==> src/rtl/fetch_unit_if.sv <==
// Fetch-side bus: instruction memory address/data, decode back-pressure,
// branch redirect, and the instruction register handed to decode.
interface fetch_unit_if;
    logic [7:0]  PC;
    logic [15:0] inst;
    logic        stall;
    logic        branch_taken;
    logic [7:0]  branch_target;
    logic [15:0] ir;
    logic [7:0]  ir_pc;
    logic        ir_valid;
    logic        halted;
    logic [15:0] fetch_count;

    // The fetch unit itself
    modport master (
        output PC, ir, ir_pc, ir_valid, halted, fetch_count,
        input  inst, stall, branch_taken, branch_target
    );

    // Instruction memory plus decode stage
    modport slave (
        input  PC, ir, ir_pc, ir_valid, halted, fetch_count,
        output inst, stall, branch_taken, branch_target
    );
endinterface

==> src/rtl/fetch_unit.sv <==
// Instruction fetch unit: walks PC through instruction memory, loads the
// instruction register for decode, honours stall and branch redirect, and
// stops permanently on a halt opcode until reset.
//
// state | meaning
// ------+-----------------------------------------------------------
// RUN   | fetching; PC advances on every unstalled, unbranched edge
// HALT  | halt word captured; everything frozen until rst_n
module fetch_unit #(
    parameter logic [7:0] RESET_PC    = 8'h00,
    parameter logic [3:0] HALT_OPCODE = 4'b1000
) (
    input logic           clk,
    input logic           rst_n,
    fetch_unit_if.master  bus
);

    typedef enum logic {
        ST_RUN  = 1'b0,
        ST_HALT = 1'b1
    } state_t;

    state_t      state;
    logic [7:0]  pc;
    logic [15:0] ir;
    logic [7:0]  ir_pc;
    logic        ir_valid;
    logic [15:0] fetch_count;

    // All outputs come straight from registers; no input reaches them combinationally.
    assign bus.PC          = pc;
    assign bus.ir          = ir;
    assign bus.ir_pc       = ir_pc;
    assign bus.ir_valid    = ir_valid;
    assign bus.fetch_count = fetch_count;
    assign bus.halted      = (state == ST_HALT);

    // Fetch FSM: branch beats stall, stall beats capture, halt word stops PC.
    always_ff @(posedge clk or negedge rst_n) begin
        if (!rst_n) begin
            state       <= ST_RUN;
            pc          <= RESET_PC;
            ir          <= 16'h0000;
            ir_pc       <= 8'h00;
            ir_valid    <= 1'b0;
            fetch_count <= 16'h0000;
        end else begin
            case (state)
                ST_RUN: begin
                    if (bus.branch_taken) begin
                        // Redirect discards whatever word is on inst, halt included.
                        pc       <= bus.branch_target;
                        ir_valid <= 1'b0;
                    end else if (!bus.stall) begin
                        ir       <= bus.inst;
                        ir_pc    <= pc;
                        ir_valid <= 1'b1;
                        if (fetch_count != 16'hFFFF) begin
                            fetch_count <= fetch_count + 16'd1;
                        end
                        if (bus.inst[15:12] == HALT_OPCODE) begin
                            state <= ST_HALT;
                        end else begin
                            pc <= pc + 8'd1;
                        end
                    end
                end
                ST_HALT: begin
                    ir_valid <= 1'b0;
                end
                default: begin
                    state <= ST_RUN;
                end
            endcase
        end
    end

endmodule
==> src/flat_wrapper.sv <==
// flat-port wrapper written by rule: the top's interface ports become plain ports
module fetch_unit_flat 
#(
    parameter logic [7:0] RESET_PC    = 8'h00,
    parameter logic [3:0] HALT_OPCODE = 4'b1000
)
  (clk, rst_n, bus_PC, bus_ir, bus_ir_pc, bus_ir_valid, bus_halted, bus_fetch_count, bus_inst, bus_stall, bus_branch_taken, bus_branch_target);
  fetch_unit_if bus_i ();
  input logic clk;
  input logic rst_n;
  output wire logic [$bits(bus_i.PC)-1:0] bus_PC;
  output wire logic [$bits(bus_i.ir)-1:0] bus_ir;
  output wire logic [$bits(bus_i.ir_pc)-1:0] bus_ir_pc;
  output wire logic [$bits(bus_i.ir_valid)-1:0] bus_ir_valid;
  output wire logic [$bits(bus_i.halted)-1:0] bus_halted;
  output wire logic [$bits(bus_i.fetch_count)-1:0] bus_fetch_count;
  input wire logic [$bits(bus_i.inst)-1:0] bus_inst;
  input wire logic [$bits(bus_i.stall)-1:0] bus_stall;
  input wire logic [$bits(bus_i.branch_taken)-1:0] bus_branch_taken;
  input wire logic [$bits(bus_i.branch_target)-1:0] bus_branch_target;
  assign bus_PC = bus_i.PC;
  assign bus_ir = bus_i.ir;
  assign bus_ir_pc = bus_i.ir_pc;
  assign bus_ir_valid = bus_i.ir_valid;
  assign bus_halted = bus_i.halted;
  assign bus_fetch_count = bus_i.fetch_count;
  assign bus_i.inst = bus_inst;
  assign bus_i.stall = bus_stall;
  assign bus_i.branch_taken = bus_branch_taken;
  assign bus_i.branch_target = bus_branch_target;
  fetch_unit #(.RESET_PC(RESET_PC), .HALT_OPCODE(HALT_OPCODE)) u_core (.clk(clk), .rst_n(rst_n), .bus(bus_i));
endmodule
==> config.mk <==
export PLATFORM = asap7
export DESIGN_NAME = fetch_unit_flat
export DESIGN_NICKNAME = d
export VERILOG_FILES = /design/src/rtl/fetch_unit_if.sv /design/src/rtl/fetch_unit.sv /design/src/flat_wrapper.sv
export SDC_FILE = /design/constraint.sdc
export NUM_CORES = 1
export LEC_CHECK = 0
export ABC_AREA = 1
export BUFFER_PORTS_ARGS = -buffer_cell BUFx2_ASAP7_75t_R
export CORE_UTILIZATION = 35
export CORNER = BC
export CTS_BUF_LIST = BUFx16f_ASAP7_75t_R
export DETAILED_ROUTE_END_ITERATION = 10
export PLACE_DENSITY = 0.68
export REMOVE_ABC_BUFFERS = 1
export SETUP_SLACK_MARGIN = 50.0
export SLEW_MARGIN = 20
export SYNTH_ARGS = -nofsm -noshare
export SYNTH_HDL_FRONTEND = slang
export SYNTH_SLANG_ARGS = --single-unit
==> constraint.sdc <==
# times in ps, capacitances in fF
create_clock -name clk -period 280 [get_ports clk]
set_clock_uncertainty 20 [all_clocks]
set_input_delay 42 -clock clk [delete_from_list [all_inputs] [get_ports clk]]
set_output_delay 42 -clock clk [all_outputs]
set_load 1 [all_outputs]
==> asap7_excerpts/config.mk <==
# Some lines of asap7/config.mk
# A value set with ?= is a default, which the design's own settings replace.
export DONT_USE_CELLS          = *x1p*_ASAP7* *xp*_ASAP7*
export DONT_USE_CELLS          += SDF* ICG*
export MIN_ROUTING_LAYER       ?= M2
export MIN_CLK_ROUTING_LAYER   ?= M4
export MAX_ROUTING_LAYER       ?= M7
==> asap7_excerpts/tech.lef <==
# Some lines of asap7/lef/asap7_tech_1x_201209.lef
LAYER M2
  TYPE ROUTING ;
  DIRECTION HORIZONTAL ;
  WIDTH 0.018 ;
  PITCH 0.045 0.036 ;
END M2
LAYER M3
  TYPE ROUTING ;
  DIRECTION VERTICAL ;
  PITCH 0.036 ;
  WIDTH 0.018 ;
END M3
LAYER M4
  TYPE ROUTING ;
  DIRECTION HORIZONTAL ;
  PITCH 0.048 ;
  WIDTH 0.024 ;
END M4
LAYER M5
  TYPE ROUTING ;
  DIRECTION VERTICAL ;
  PITCH 0.048 ;
  WIDTH 0.024 ;
END M5
LAYER M6
  TYPE ROUTING ;
  DIRECTION HORIZONTAL ;
  PITCH 0.064 ;
  WIDTH 0.032 ;
END M6
LAYER M7
  TYPE ROUTING ;
  DIRECTION VERTICAL ;
  PITCH 0.064 ;
  WIDTH 0.032 ;
  TYPE ROUTING ;
  DIRECTION VERTICAL ;
END M7
# Some lines of asap7/lef/asap7sc7p5t_28_R_1x_220121a.lef
SITE asap7sc7p5t
  CLASS CORE ;
  SIZE 0.054 BY 0.270 ;
END asap7sc7p5t
==> asap7_excerpts/setRC.tcl <==
# Some lines of asap7/setRC.tcl
# kohm/um and fF/um, for estimates until the routed wires are extracted.
set_layer_rc -layer M2 -resistance 4.62311E-02 -capacitance 1.84542E-01
set_layer_rc -layer M3 -resistance 3.63251E-02 -capacitance 1.53955E-01
set_layer_rc -layer M4 -resistance 2.03083E-02 -capacitance 1.89434E-01
set_layer_rc -layer M5 -resistance 1.93005E-02 -capacitance 1.71593E-01
set_layer_rc -layer M6 -resistance 1.18619E-02 -capacitance 1.76146E-01
set_layer_rc -layer M7 -resistance 1.25311E-02 -capacitance 1.47030E-01
set_wire_rc -signal -resistance 3.23151E-02 -capacitance 1.73323E-01
set_wire_rc -clock -resistance 5.13971E-02 -capacitance 1.44549E-01
==> asap7_excerpts/cells.lib <==
/* Parts of the Liberty data used for synthesis and timing (excerpt, values as in the source). It
   holds, for a selection of cell families, the type with the most instances after synthesis of the
   first run. It also covers part of the worst setup path after synthesis of the first run. Some of
   that path's arcs have their delay table, with only the index points near the path's slews and
   loads. All files have the units and conditions of the first. Other cells, attributes and tables
   are omitted. */
/* asap7/lib/NLDM/asap7sc7p5t_AO_RVT_FF_nldm_211120.lib.gz */
library (asap7sc7p5t_AO_RVT_FF_nldm_211120) {
  delay_model : table_lookup;
  capacitive_load_unit (1,ff);
  leakage_power_unit : "1pW";
  time_unit : "1ps";
  voltage_unit : "1V";
  input_threshold_pct_fall : 50;
  input_threshold_pct_rise : 50;
  nom_temperature : 0;
  nom_voltage : 0.77;
  output_threshold_pct_fall : 50;
  output_threshold_pct_rise : 50;
  slew_lower_threshold_pct_fall : 10;
  slew_lower_threshold_pct_rise : 10;
  slew_upper_threshold_pct_fall : 90;
  slew_upper_threshold_pct_rise : 90;
  operating_conditions (PVT_0P77V_0C) {
    process : 1;
    temperature : 0;
    voltage : 0.77;
  }
  lu_table_template (delay_template_7x7_x1) {
    variable_1 : input_net_transition;
    variable_2 : total_output_net_capacitance;
  }
  cell (AO21x1_ASAP7_75t_R) {
    area : 0.08748;
    leakage_power () {
      value : 82.0151;
    }
    pin (Y) {
      direction : output;
      function : "(A1 * A2) + (B)";
    }
    pin (A1) {
      direction : input;
      capacitance : 0.620008;
    }
    pin (A2) {
      direction : input;
      capacitance : 0.634173;
    }
    pin (B) {
      direction : input;
      capacitance : 0.634463;
    }
  }
  cell (AOI21x1_ASAP7_75t_R) {
    area : 0.11664;
    pin (Y) {
      direction : output;
      function : "(!A1 * !B) + (!A2 * !B)";
      timing () {
        related_pin : "A1";
        timing_sense : negative_unate;
        timing_type : combinational;
        cell_rise (delay_template_7x7_x1) {
          index_1 ("10, 20, 40, 80");
          index_2 ("5.76, 11.52");
          values ( \
            "21.3279, 36.0135", \
            "23.6446, 38.3999", \
            "28.0893, 42.9824", \
            "35.0048, 51.9836" \
          );
        }
      }
    }
    pin (A1) {
      direction : input;
      capacitance : 1.23979;
    }
    pin (A2) {
      direction : input;
      capacitance : 1.08977;
    }
    pin (B) {
      direction : input;
      capacitance : 1.24162;
    }
  }
}
/* asap7/lib/NLDM/asap7sc7p5t_INVBUF_RVT_FF_nldm_220122.lib.gz */
library (asap7sc7p5t_INVBUF_RVT_FF_nldm_211120) {
  cell (INVx1_ASAP7_75t_R) {
    area : 0.04374;
    leakage_power () {
      value : 32.6162;
    }
    pin (Y) {
      direction : output;
      function : "!A";
    }
    pin (A) {
      direction : input;
      capacitance : 0.683716;
    }
  }
}
/* asap7/lib/NLDM/asap7sc7p5t_SIMPLE_RVT_FF_nldm_211120.lib.gz */
library (asap7sc7p5t_SIMPLE_RVT_FF_nldm_250407) {
  lu_table_template (delay_template_7x7) {
    variable_1 : input_net_transition;
    variable_2 : total_output_net_capacitance;
  }
  cell (NAND2x1_ASAP7_75t_R) {
    area : 0.08748;
    pin (Y) {
      direction : output;
      function : "(!A) + (!B)";
      timing () {
        related_pin : "A";
        timing_sense : negative_unate;
        timing_type : combinational;
        cell_rise (delay_template_7x7) {
          index_1 ("10, 20, 40");
          index_2 ("2.88, 5.76");
          values ( \
            "15.3268, 23.0008", \
            "18.764, 26.4519", \
            "24.8797, 33.49" \
          );
        }
      }
    }
    pin (A) {
      direction : input;
      capacitance : 1.07898;
    }
    pin (B) {
      direction : input;
      capacitance : 1.08055;
    }
  }
  cell (NOR2x1_ASAP7_75t_R) {
    area : 0.08748;
    pin (Y) {
      direction : output;
      function : "(!A * !B)";
      timing () {
        related_pin : "B";
        timing_sense : negative_unate;
        timing_type : combinational;
        cell_fall (delay_template_7x7) {
          index_1 ("20, 40, 80");
          index_2 ("2.88, 5.76");
          values ( \
            "15.6103, 22.5113", \
            "20.0074, 28.5541", \
            "25.8586, 37.1815" \
          );
        }
      }
    }
    pin (A) {
      direction : input;
      capacitance : 1.08944;
    }
    pin (B) {
      direction : input;
      capacitance : 1.10419;
    }
  }
}
/* asap7/lib/NLDM/asap7sc7p5t_SEQ_RVT_FF_nldm_220123.lib */
library (asap7sc7p5t_SEQ_RVT_FF_nldm_220123) {
  lu_table_template (delay_template_7x7) {
    variable_1 : input_net_transition;
    variable_2 : total_output_net_capacitance;
  }
  cell (DFFASRHQNx1_ASAP7_75t_R) {
    area : 0.37908;
    leakage_power () {
      value : 190.671;
    }
    pin (QN) {
      direction : output;
      function : "IQN";
      timing () {
        related_pin : "CLK";
        timing_sense : non_unate;
        timing_type : rising_edge;
        cell_rise (delay_template_7x7) {
          index_1 ("5, 10");
          index_2 ("1.44, 2.88, 5.76");
          values ( \
            "40.4758, 46.3054, 55.9834", \
            "42.001, 47.8334, 57.5094" \
          );
        }
      }
    }
    pin (CLK) {
      direction : input;
      capacitance : 0.503152;
    }
    pin (D) {
      direction : input;
      capacitance : 0.623429;
    }
    pin (RESETN) {
      direction : input;
      capacitance : 0.802909;
    }
    pin (SETN) {
      direction : input;
      capacitance : 1.16446;
    }
    ff (IQN,IQNN) {
      clear : "!SETN";
      clocked_on : "CLK";
      next_state : "!D";
      preset : "!RESETN";
    }
  }
}
### Word level (Yosys, flattened, before mapping)

Index checks and enable logic that the tools add are counted.

* bits in registers: 50
* output and inout port bits: 50
* input bits: 28
* word-level logic and storage cells: 29

* equality and inequality tests: 5
* bitwise gates (word level): 3
* multiplexer cells: 10
* reductions and logical operators: 3
* $add $sub $neg: 2

Operator list (count)
* $mux W8: 3
* $add A16 B1 Y16 const B: 1
* $ne A16 B16 Y1 const B: 1
* $add A8 B1 Y8 const B: 1
* $mux W1: 6
* $reduce_and A3 Y1: 2
* $eq A4 B4 Y1 const B: 1
* $reduce_and A4 Y1: 1
* $ne A3 B3 Y1 const B: 1
* $not A1 Y1: 3
* $ne A2 B1 Y1 const B: 1
* $ne A2 B2 Y1 const B: 1
* $pmux W1 S2: 1

### Depth between registers and ports, before layout

Gate-level depths: netlist of the first run.

* depth in word-level cells: 5
* gate-level depth with buffers: 9
* depth with buffers taken out: 7

### Worst setup path before layout of the first run

Ideal clock, no wire load.

* path kind: reg-to-reg
* from: reg u_core.fetch_count[5], in the netlist u_core.bus.fetch_count[5]
* to: reg u_core.fetch_count[10], in the netlist u_core.bus.fetch_count[10]
* arrival time: 184.0 ps
* setup time: 15.0 ps
* period minus slack after synthesis: 219.0 ps
* path buffers: 1
* slack: 61.0 ps
* required time: 245.0 ps
* stages on the path, launching flop included: 8
* cell sequence: DFFASRHQNx1 > NOR2x1 > NAND2x1 > NOR2x2 > AOI21x1 > BUFx6f > OAI21x1 > NAND2x1

* word-level cells in the longest chain between the ends: 2
* elaborated cells on any way between the ends: 3
* classes of those cells: 1 x add/sub; 1 x eq/ne; 1 x reduce/logical

Ends and longest elaborated chain
* start: declaration: RTL line fetch_unit.sv:28 `logic [15:0] fetch_count;`
* start signal: assignment: RTL line fetch_unit.sv:59 `fetch_count <= fetch_count + 16'd1;`
* parallel branches: the longest is 2 deep, another holds $add A16 B1 Y16

Several ways; the timed one is not identified.
A chain may end at the register's enable or synchronous reset.

### Worst setup path after layout of the first run

* from: reg u_core.fetch_count[4], in the netlist u_core.bus.fetch_count[4]
* to: reg u_core.fetch_count[2], in the netlist u_core.bus.fetch_count[2]

* word-level cells in the longest chain between the ends: 2

Ends and longest elaborated chain
* $ne A16 B16 Y1: RTL line fetch_unit.sv:58 `if (fetch_count != 16'hFFFF) begin`
* $reduce_and A4 Y1 (no line)

Every way passes these cells.

### Cells and area after synthesis of the first run, for the excerpt's cell types

Instances and area
* INVx1: count 58, area of all instances 2.537 um2
* DFFASRHQNx1: count 50, area of all instances 18.954 um2
* AO21x1: count 34, area of all instances 2.974 um2
* NAND2x1: count 33, area of all instances 2.887 um2
* NOR2x1: count 31, area of all instances 2.712 um2
* AOI21x1: count 11, area of all instances 1.283 um2
* other types (18): count 103, area of all instances 11.474 um2
* all cells: count 320, area of all instances 42.821 um2

### Cell delays on the worst setup path before layout of the first run

Ideal clock, no wire load.

* path kind: reg-to-reg
* launch clock arrival: 0.0 ps

Arc by arc
* DFFASRHQNx1: arc CLK -> QN, edges rise -> rise, input slew 0.0 ps, output load 5.16 fF, arc delay 52.4 ps
* NOR2x1: arc B -> Y, edges rise -> fall, input slew 40.4 ps, output load 4.49 fF, arc delay 24.9 ps
* NAND2x1: arc A -> Y, edges fall -> rise, input slew 30.9 ps, output load 3.57 fF, arc delay 24.1 ps
* NOR2x2: arc B -> Y, edges rise -> fall, input slew 30.5 ps, output load 3.89 fF, arc delay 14.9 ps
* AOI21x1: arc A1 -> Y, edges fall -> rise, input slew 21.1 ps, output load 6.69 fF, arc delay 26.3 ps
* BUFx6f: arc A -> Y, edges rise -> rise, input slew 44.1 ps, output load 11.23 fF, arc delay 23.8 ps
* OAI21x1: arc B -> Y, edges rise -> fall, input slew 15.5 ps, output load 1.08 fF, arc delay 9.8 ps
* NAND2x1: arc B -> Y, edges fall -> rise, input slew 11.7 ps, output load 0.62 fF, arc delay 7.9 ps

* arrival time: 184.0 ps
* required time: 245.0 ps
* slack: 61.0 ps

==> metrics.txt, run 1 <==
status finished, final reports clean; Yosys top cell by area DFFASRHQNx1; largest family of logic cells by synthesized area simple AND/OR/NAND/NOR gates; diode count 0; H-tree depth 2; adder-cell share of the synthesized area 0%; final setup vio count 0; reg2reg start u_core.bus.fetch_count[4]; die area 170.6 um^2; Initial Util around 36%; Worst Path Buf+Inv 1; CP startpoint kind flop; number of global-route vias before repair 3031; flops & latches, synth 50; DP Cell Count 519; PD cells 19870 nW/um^2; Clock Latency Late Sink 33 ps; Area after DPL 52.25 um^2; crit-path leading delay family simple AND/OR/NAND/NOR gates; nets 479; RSZ-0062 raised after global routing no; fmax 4553 MHz; die width 13.06 um; port bufs 77; clock slew at reported path FFs 12 ps; grt total ovfl 0; largest net degree at the start of global routing 51; design area 54.72 um^2; CP peak stage delay roughly 52 ps; worst r2r dst u_core.bus.fetch_count[2]; register area 18.95 um^2; drt drc 0; post-synthesis cell area 42.82 um^2; critical path depth 7; synth cell count leaders INVx1 (58), DFFASRHQNx1 (50), AO21x1 (34), NAND2x1 (33), NOR2x1 (31); YS warnings 1; DR WL/cell 1.624 um; sequential share of the synthesized area 44.26%; share of layout cells above drive strength 1 28.10%; Sink Count 50; Hold Crit Endpoint u_core.bus.PC[3]; Hold Path Depth 3; post-route ant nets 0; CTS tree built; Slowest-stage cell, CP DFFASRHQNx1; DRT iter0 DRCs 88; total I/O pin count 78; peak supply drop 0.006973 V; Post-synth ARST share 100.0%; crit share post-route 78.44%; DP HPWL 670 um; Power, Total around 1100 uW; Avg Vias per Cell 5.773; CP Class flop to flop; First-pass DRT Iterations 3; Hold Crit Class input port to flop; Final min period between 200 and 250 ps; first-pass GRT wire length 1.400 mm; final cell count without fillers 532; max-cap violations 0; final hold viol count 0; die extent in y 13.06 um; Clock Tree Root BUFx16f; R2R setup slack 60 ps; leak pwr 0.02580 uW; post-synthesis xor/xnor area fraction between 4 and 5%; Multi-input gate area 19.83 um^2; average size of a mapped cell between 0.1 and 0.15 um^2; top_reg_cell synth DFFASRHQNx1; Synth area leaders DFFASRHQNx1 (44%), AO21x1 (6.9%), NAND2x1 (6.7%), NOR2x1 (6.3%), AND3x1 (6.1%); Synth cell types 24; top cell type's share of synthesized area 44.26%; Worst slew margin 39.64%; CP arrival 217 ps; Gate Count Post-Synth 320; FILL cells 631; deepest clock path buffer count 2; post-synthesis compound-gate area fraction 16.99%; Placer Congestion ~0.53; Min-Delay Startpoint bus_branch_target[3]; R2R depth 7; most common cell in the netlist INVx1; Tot GR Track Use 6.392%; Critical Path RT 278 ps; nature of the critical path endpoint flop; Simple-Gate Fraction of Synth Area 25.06%; row count 40; fin. max-slew vios 0; total number of vias 3071; drt total wl around 860 um; CTS buffer count 5; CP Max Fanout 9; crit path cell chain NOR2x1 -> NAND2x1 -> NOR2x2 -> AOI21x1 -> BUFx3 -> NOR2x1 -> AOI21x1; synthesis-to-layout area growth 27.78%; Core Footprint 119.0 um^2; worst-margin pin slew 193.1 ps
==> final cells by class <==
type                       count  area share, %
tie                           50          3.997
tap                           80          4.263
inverter                      61          5.089
clock buffer                   5          2.931
sequential                    50          34.64
multi-input combinational    194          36.24
clock inverter                 3         0.4530
timing repair buffer          89          12.39
==> how the worst max path moves through the flow <==
stage               slack (ps)                         end                      start
floorplan                  -11  u_core.bus.fetch_count[11]                  bus_stall
global route                53   u_core.bus.fetch_count[2]  u_core.bus.fetch_count[4]
detailed placement          36   u_core.bus.fetch_count[2]           bus_branch_taken
CTS                         55   u_core.bus.fetch_count[2]  u_core.bus.fetch_count[5]
global placement            37   u_core.bus.fetch_count[2]           bus_branch_taken
finish                      60   u_core.bus.fetch_count[2]  u_core.bus.fetch_count[4]
==> worst min-delay path, delay by kind of cell <==
family / cells / cell delay, ps
buffers and inverters: 1 / 11
AO/OA/AOI/OAI: 2 / 15
==> per-layer routing <==
layer / global-route usage, % / vias up / wire length (um)
M7: 0 / - / 0
M6: 0 / 0 / 0
M5: 1.279 / 0 / 17
M4: 3.571 / 37 / 114
M3: 12.63 / 175 / 413
M2: 13.88 / 1651 / 318
M1: - / 1208 / -
==> where the power goes <==
group,internal (uW),switching (uW)
Clock,169,114
Combinational,196,226
Sequential,324,58.8
==> through the flow <==
step	setup TNS, ps	hold slack [ps]	setup WS [ps]	utilization (%)
floorplan	-53.54	5.097	-10.87	-
global placement	0	19.59	37.24	43.92
detailed placement	0	19.56	35.77	43.92
CTS	0	2.501	54.79	45.80
global route	0	2.885	52.53	45.99
finish	0	2.799	60.38	45.99
==> cells by family after synthesis <==
kind of cell	after synthesis
other	1
buffers and inverters	75
AOI/OAI and AO/OA	70
xor gates and xnor gates	11
DFF	50
and+or+nand+nor	113
==> layout by cell type, fill, tap and decap left out, types with 6 or more instances in the layout <==
cell type and n:
NAND2x1 32, AOI21x1 11, NOR2x1 31, AO21x1 34, BUFx2 77, OAI21x1 17
DFFASRHQNx1 50, TIEHIx1 50, AND3x1 30, AND2x2 6, XOR2x2 11, INVx1 58
BUFx3 10
==> sequential cells by signal, indices dropped and copies added, names as in the netlist <==
| signal | count |
|---|---|
| u_core.bus.PC | 8 |
| u_core.bus.ir_valid | 1 |
| u_core.bus.halted | 1 |
| u_core.bus.ir | 16 |
| u_core.bus.ir_pc | 8 |
| u_core.bus.fetch_count | 16 |
==> what timing repair did <==
item                                    in CTS  in global routing
hold buffers                                 0                  0
setup buffers                                3                  2
hold endpoints to repair                     0                  0
pin swaps                                    1                  0
endpoints found under the setup margin       7                  6
resized for setup                            0                  1
No activity file was read; power rests on OpenSTA's default activity.
==> run 2: changes to the inputs <==
Clock period 280 ps to 217 ps, I/O delays scaled along.
==> run 2 against run 1 <==
  * Count of clock-buffer cells in the layout stayed put
  * Non-clock buffer count is 72 higher
  * Critical path depth is 1 higher
  * Wire length is 14% higher
  * Combinational power is 90% higher
==> metrics.txt, run 2 (synthesis gave the netlist of run 1 again) <==
Worst slew margin 78.04% (was 39.64%); CP startpoint kind flop (unchanged); crit share post-route 88.56% (was 78.44%); synthesis-to-layout area growth 47.43% (was 27.78%); total I/O pin count 78 (unchanged); deepest clock path buffer count 2 (unchanged); Final min period 192.2 ps (was 219.6 ps); top flop regs u_core.bus.fetch_count: 16 flops, u_core.bus.ir: 16 flops (unchanged); setup TNS 0 ps (unchanged); status finished, final reports clean (unchanged); drt total wl 989 um (was 864 um); final hold viol count 0 (unchanged); row count 40 (unchanged); peak supply drop 0.01057 V (was 0.006973 V); post-route ant nets 0 (unchanged); share of layout cells above drive strength 1 44.27% (was 28.10%); CP arrival 191 ps (was 217 ps); FILL cells 615 (was 631); largest net degree at the start of global routing 51 (unchanged); max-cap violations 0 (unchanged); first-pass GRT wire length 1.540 mm (was 1.400 mm); port bufs 77 (unchanged); Critical Path RT 216 ps (was 278 ps); DRT iter0 DRCs 34 (was 88); most frequent cells in the layout BUFx3 (81), BUFx2 (68), DFFASRHQNx1 (50), TIEHIx1 (50), INVx1 (38) (was BUFx2 (77), INVx1 (58), DFFASRHQNx1 (50), TIEHIx1 (50), AO21x1 (34)); Core Footprint 119.0 um^2 (unchanged); DR WL/cell 1.637 um (was 1.624 um); nets 551 (was 479); CP Class flop to flop (unchanged); most common cell after layout, fill and taps aside BUFx3 (was BUFx2); Tot GR Track Use 7.034% (was 6.392%); nature of the critical path endpoint flop (unchanged); H-tree depth 2 (unchanged); CP Max Fanout 6 (was 9); number of global-route vias before repair 3300 (was 3031); Hold Crit Class input port to flop (unchanged); die area 170.6 um^2 (unchanged); PD cells 25970 nW/um^2 (was 19870 nW/um^2); Clock Tree Root BUFx16f (unchanged); grt total ovfl 0 (unchanged); leak pwr 0.03475 uW (was 0.02580 uW); CTS tree built (unchanged); fin. max-slew vios 0 (unchanged); DP HPWL 683.8 um (was 670 um); total number of vias 3414 (was 3071); CTS buffer count 5 (unchanged); clock slew at reported path FFs 12 ps (about the same); RSZ-0062 raised after global routing yes (was no); Util after Layout 53.06% (was 45.99%); worst-margin pin slew 70.26 ps (was 193.1 ps); Sink Count 50 (unchanged); die extent in y 13.06 um (unchanged); diode count 0 (unchanged); First-pass DRT Iterations 4 (was 3); die width 13.06 um (unchanged); Avg Vias per Cell 5.652 (was 5.773); final setup vio count 0 (unchanged); fmax 5204 MHz (was 4553 MHz); drt drc 0 (unchanged); Placer Congestion 0.5271 (was 0.5336); Initial Util 35.99% (unchanged); Clock Latency Late Sink 33 ps (about the same)
## run 2: cell count changes in the layout (fill, tap and decap cells not counted), sizes merged
cell and change:
BUF +72
## run 2: area by class of cell
class	instances	area, um^2	area share, %
Multi-Input combinational cell	194	20.82	32.98
Sequential cell	50	18.95	30.02
Timing Repair Buffer	161	13.79	21.85
Inverter	61	3.193	5.058
Tap cell	80	2.333	3.695
Tie cell	50	2.187	3.464
Clock buffer	5	1.604	2.540
Clock inverter	3	0.2479	0.3926
## run 2: worst paths after layout
check	startpoint	to	slack [ps]	cells past startpoint
max in group asynchronous	rst_n	u_core.bus.ir[15]	150	3
min in group asynchronous	rst_n	u_core.bus.fetch_count[13]	7	3
max	u_core.bus.fetch_count[2]	u_core.bus.fetch_count[7]	25	8
min	bus_inst[4]	u_core.bus.ir[4]	0.9	3
min reg2reg	u_core.bus.PC[7]	u_core.bus.PC[7]	28	2
max reg2reg	u_core.bus.fetch_count[2]	u_core.bus.fetch_count[7]	25	8
## run 2: power breakdown
group          internal, uW  leakage [uW]  switching [uW]
Combinational           414        0.0273             386
Sequential              418       0.00563            58.8
Clock                   218       0.00181             145
Total                  1050        0.0348             590
## run 2: repair_timing
action                     in CTS  in global routing
hold buffers                    4                  4
hold endpoints to repair       27                  4
setup buffers                  35                 19
pin swaps                      17                 15
setup endpoints to repair      66                 64
resized for setup              51                 25
cloned                          1                  3
## run 2: through the flow
stage,instances,power [uW],hold slack [ps],instance area (um^2),worst slack (ps)
2_1_floorplan,355,860.6,-4.354,43.70,-64.42
3_3_place_gp,530,1065,19.44,53.39,13.97
3_5_place_dp,530,1070,19.29,53.39,9.454
4_1_cts,578,1565,0.5672,59.97,27.07
5_1_grt,604,1697,0.02132,63.13,20.33
6_report,604,1640,0.9013,63.13,24.83
## run 2: worst max-delay path: stages, from the launching register on
cell and delay [ps]:
DFFASRHQNx1 50, NOR2x1 20, NAND2x2 14, NOR2x2 13, AOI21x1 14, BUFx6f 19, BUFx6f 15, NAND2x2 6
OAI21x1 5
## run 2: per-layer routing
layer  wire length [um]  global-route usage, %  vias to the layer above
M4                  109                  3.429                       37
M7                    0                      0                        -
M5                   24                  1.377                        0
M2                  351                  14.92                     1843
M6                    0                      0                        0
M3                  503                  14.60                      185
M1                    -                      -                     1349
==> run 3: changes to the inputs <==
Settings changed: CAP_MARGIN set to 20, MAX_ROUTING_LAYER set to M5, SLEW_MARGIN 20 to not set.
==> run 3 against run 2 <==
  * Combinational power rose by 0.5%
  * First-iteration DRC count rose by 140%
  * Register-to-register slack improved by 3 ps
  * Flip-flop and latch count did not move
  * Utilization barely moved
  * Count of clock-buffer cells in the layout did not move
  * Maximum frequency rose by 1.4%
  * Largest power group unchanged
  * Wire length did not move
  * Cell count rose by 0.33%
  * Largest cell class unchanged
  * Global-route usage rose by 2.3 points
  * Worst setup slack improved by 2.6 ps
  * Via count rose by 0.59%
==> metrics.txt, run 3 (synthesis gave the netlist of run 1 again) <==
status finished, final reports clean (unchanged); fmax 5275 MHz (was 5204 MHz); Worst slew margin 76.53% (was 78.04%); FILL cells 596 (was 615); final hold viol count 0 (unchanged); Critical Path RT 216 ps (about the same); clock slew at reported path FFs 11 ps (was 12 ps); die extent in y 13.06 um (unchanged); crit share post-route 87.36% (was 88.56%); Min-Delay Startpoint bus_inst[1] (was bus_inst[4]); H-tree depth 2 (unchanged); Final min period 189.6 ps (was 192.2 ps); deepest clock path buffer count 2 (unchanged); DP HPWL 683.7 um (was 683.8 um); total I/O pin count 78 (unchanged); Hold Crit Class input port to flop (unchanged); most common cell after layout, fill and taps aside BUFx3 (unchanged); worst-margin pin slew 75.11 ps (was 70.26 ps); number of global-route vias before repair 3444 (was 3300); DR WL/cell 1.632 um (was 1.637 um); final setup vio count 0 (unchanged); final cell count without fillers 606 (was 604); Clock Tree Root BUFx16f (unchanged); setup TNS 0 ps (unchanged); DRT iter0 DRCs 83 (was 34); diode count 0 (unchanged); die area 170.6 um^2 (unchanged); CP Class flop to flop (unchanged); sequential power share 29.2% (was 29.1%); largest net degree at the start of global routing 51 (unchanged); drt total wl 989 um (unchanged); sw frac 35.45% (was 35.96%); die width 13.06 um (unchanged); R2R setup slack 27 ps (was 25 ps); Placer Congestion 0.5777 (was 0.5271); CP Max Fanout 6 (unchanged); peak supply drop 0.01052 V (was 0.01057 V); RSZ-0062 raised after global routing yes (unchanged); CTS buffer count 5 (unchanged); combinational share of power 49.4% (was 48.8%); max-cap violations 0 (unchanged); CP startpoint kind flop (unchanged); nets 553 (was 551); clock network power share 21.4% (was 22.1%); leak pwr 0.03512 uW (was 0.03475 uW); fin. max-slew vios 0 (unchanged); Crit. Startpoint u_core.bus.fetch_count[8] (was u_core.bus.fetch_count[2]); final worst slack 27.42 ps (was 24.83 ps); pre-CTS setup slack 13.58 ps (was 9.454 ps); Avg Vias per Cell 5.667 (was 5.652); row count 40 (unchanged); nature of the critical path endpoint flop (unchanged); total number of vias 3434 (was 3414); first-pass GRT wire length 1.569 mm (was 1.540 mm); Multi-input gate area 20.81 um^2 (was 20.82 um^2); synthesis-to-layout area growth 47.53% (was 47.43%); top flop regs u_core.bus.fetch_count: 16 flops, u_core.bus.ir: 16 flops (unchanged); CP arrival 188 ps (was 191 ps); Core Footprint 119.0 um^2 (unchanged); PD cells 25790 nW/um^2 (was 25970 nW/um^2); NetSw 577.7 uW (was 589.7 uW); Clock Latency Late Sink 32 ps (was 33 ps); register area 18.95 um^2 (unchanged); Tot GR Track Use 9.373% (was 7.034%); Sink Count 50 (unchanged); port bufs 77 (unchanged); reg2reg start u_core.bus.fetch_count[8] (was u_core.bus.fetch_count[2]); Initial Util 35.99% (unchanged); share of layout cells above drive strength 1 44.87% (was 44.27%); drt drc 0 (unchanged); First-pass DRT Iterations 3 (was 4); DP Cell Count 532 (was 530); CTS tree built (unchanged); Int Pwr 1052 uW (was 1050 uW); grt total ovfl 0 (unchanged); post-route ant nets 0 (unchanged); most frequent cells in the layout BUFx3 (87), BUFx2 (65), DFFASRHQNx1 (50), TIEHIx1 (50), INVx1 (38) (was BUFx3 (81), BUFx2 (68), DFFASRHQNx1 (50), TIEHIx1 (50), INVx1 (38))
==> run 3: what timing repair did <==
item	4_1_cts	5_1_grt
setup buffers	41	18
pin swaps	16	18
cloned	1	2
hold buffers	4	0
hold endpoints to repair	12	0
endpoints found under the setup margin	66	64
gates resized for setup	41	34
==> run 3: cell type report <==
class / count / area share, %
multi-input combinational: 194 / 32.93
sequential: 50 / 30.00
timing repair buffer: 163 / 21.95
inverter: 61 / 5.170
tap: 80 / 3.693
tie: 50 / 3.462
clock buffer: 5 / 2.539
clock inverter: 3 / 0.2539
==> run 3: metal layers <==
layer  share of wire (%)  global-route usage (%)  wire length [um]
M2                    37                   15.58               369
M3                    50                   15.14               495
M4                   9.8                   2.762                97
M5                   2.6                   1.500                26
M6                     0                       -                 0
M7                     0                       -                 0
==> run 3: final timing paths <==
kind                            cells after the start                          to
worst max-delay path                                6   u_core.bus.fetch_count[0]
max in group asynchronous                           3         u_core.bus.ir_pc[0]
worst min-delay path                                3            u_core.bus.ir[1]
min in group asynchronous                           3  u_core.bus.fetch_count[13]
worst max register to register                      6   u_core.bus.fetch_count[0]
worst min register to register                      2            u_core.bus.PC[7]
==> run 3: through the flow <==
stage / total power [uW] / hold WS, ps / util, % / instance area (um^2)
3_5_place_dp: 1075 / 19.72 / 45.02 / 53.57
2_1_floorplan: 860.6 / -4.354 / - / 43.70
4_1_cts: 1549 / 1.408 / 50.51 / 60.10
5_1_grt: 1686 / 0.007959 / 53.10 / 63.18
3_3_place_gp: 1070 / 19.52 / 45.02 / 53.57
6_report: 1629 / 1.426 / 53.10 / 63.18
==> run 3: worst max-delay path, cell delays in order (launching register included) <==
cell and delay, ps:
DFFASRHQNx1 46, NOR2x1 14, NAND2x1 16, NOR2x1 17, AOI21x1 16, BUFx6f 20, XOR2x2 25
==> run 3: power by group through the flow <==
stage | logic [uW] | clock network (uW) | registers (uW)
after floorplan | 364 | 0 | 496
final | 805 | 348 | 476
after global routing | 842 | 363 | 482
after global placement | 589 | 0 | 481
after detailed placement | 592 | 0 | 483
after CTS | 722 | 352 | 475
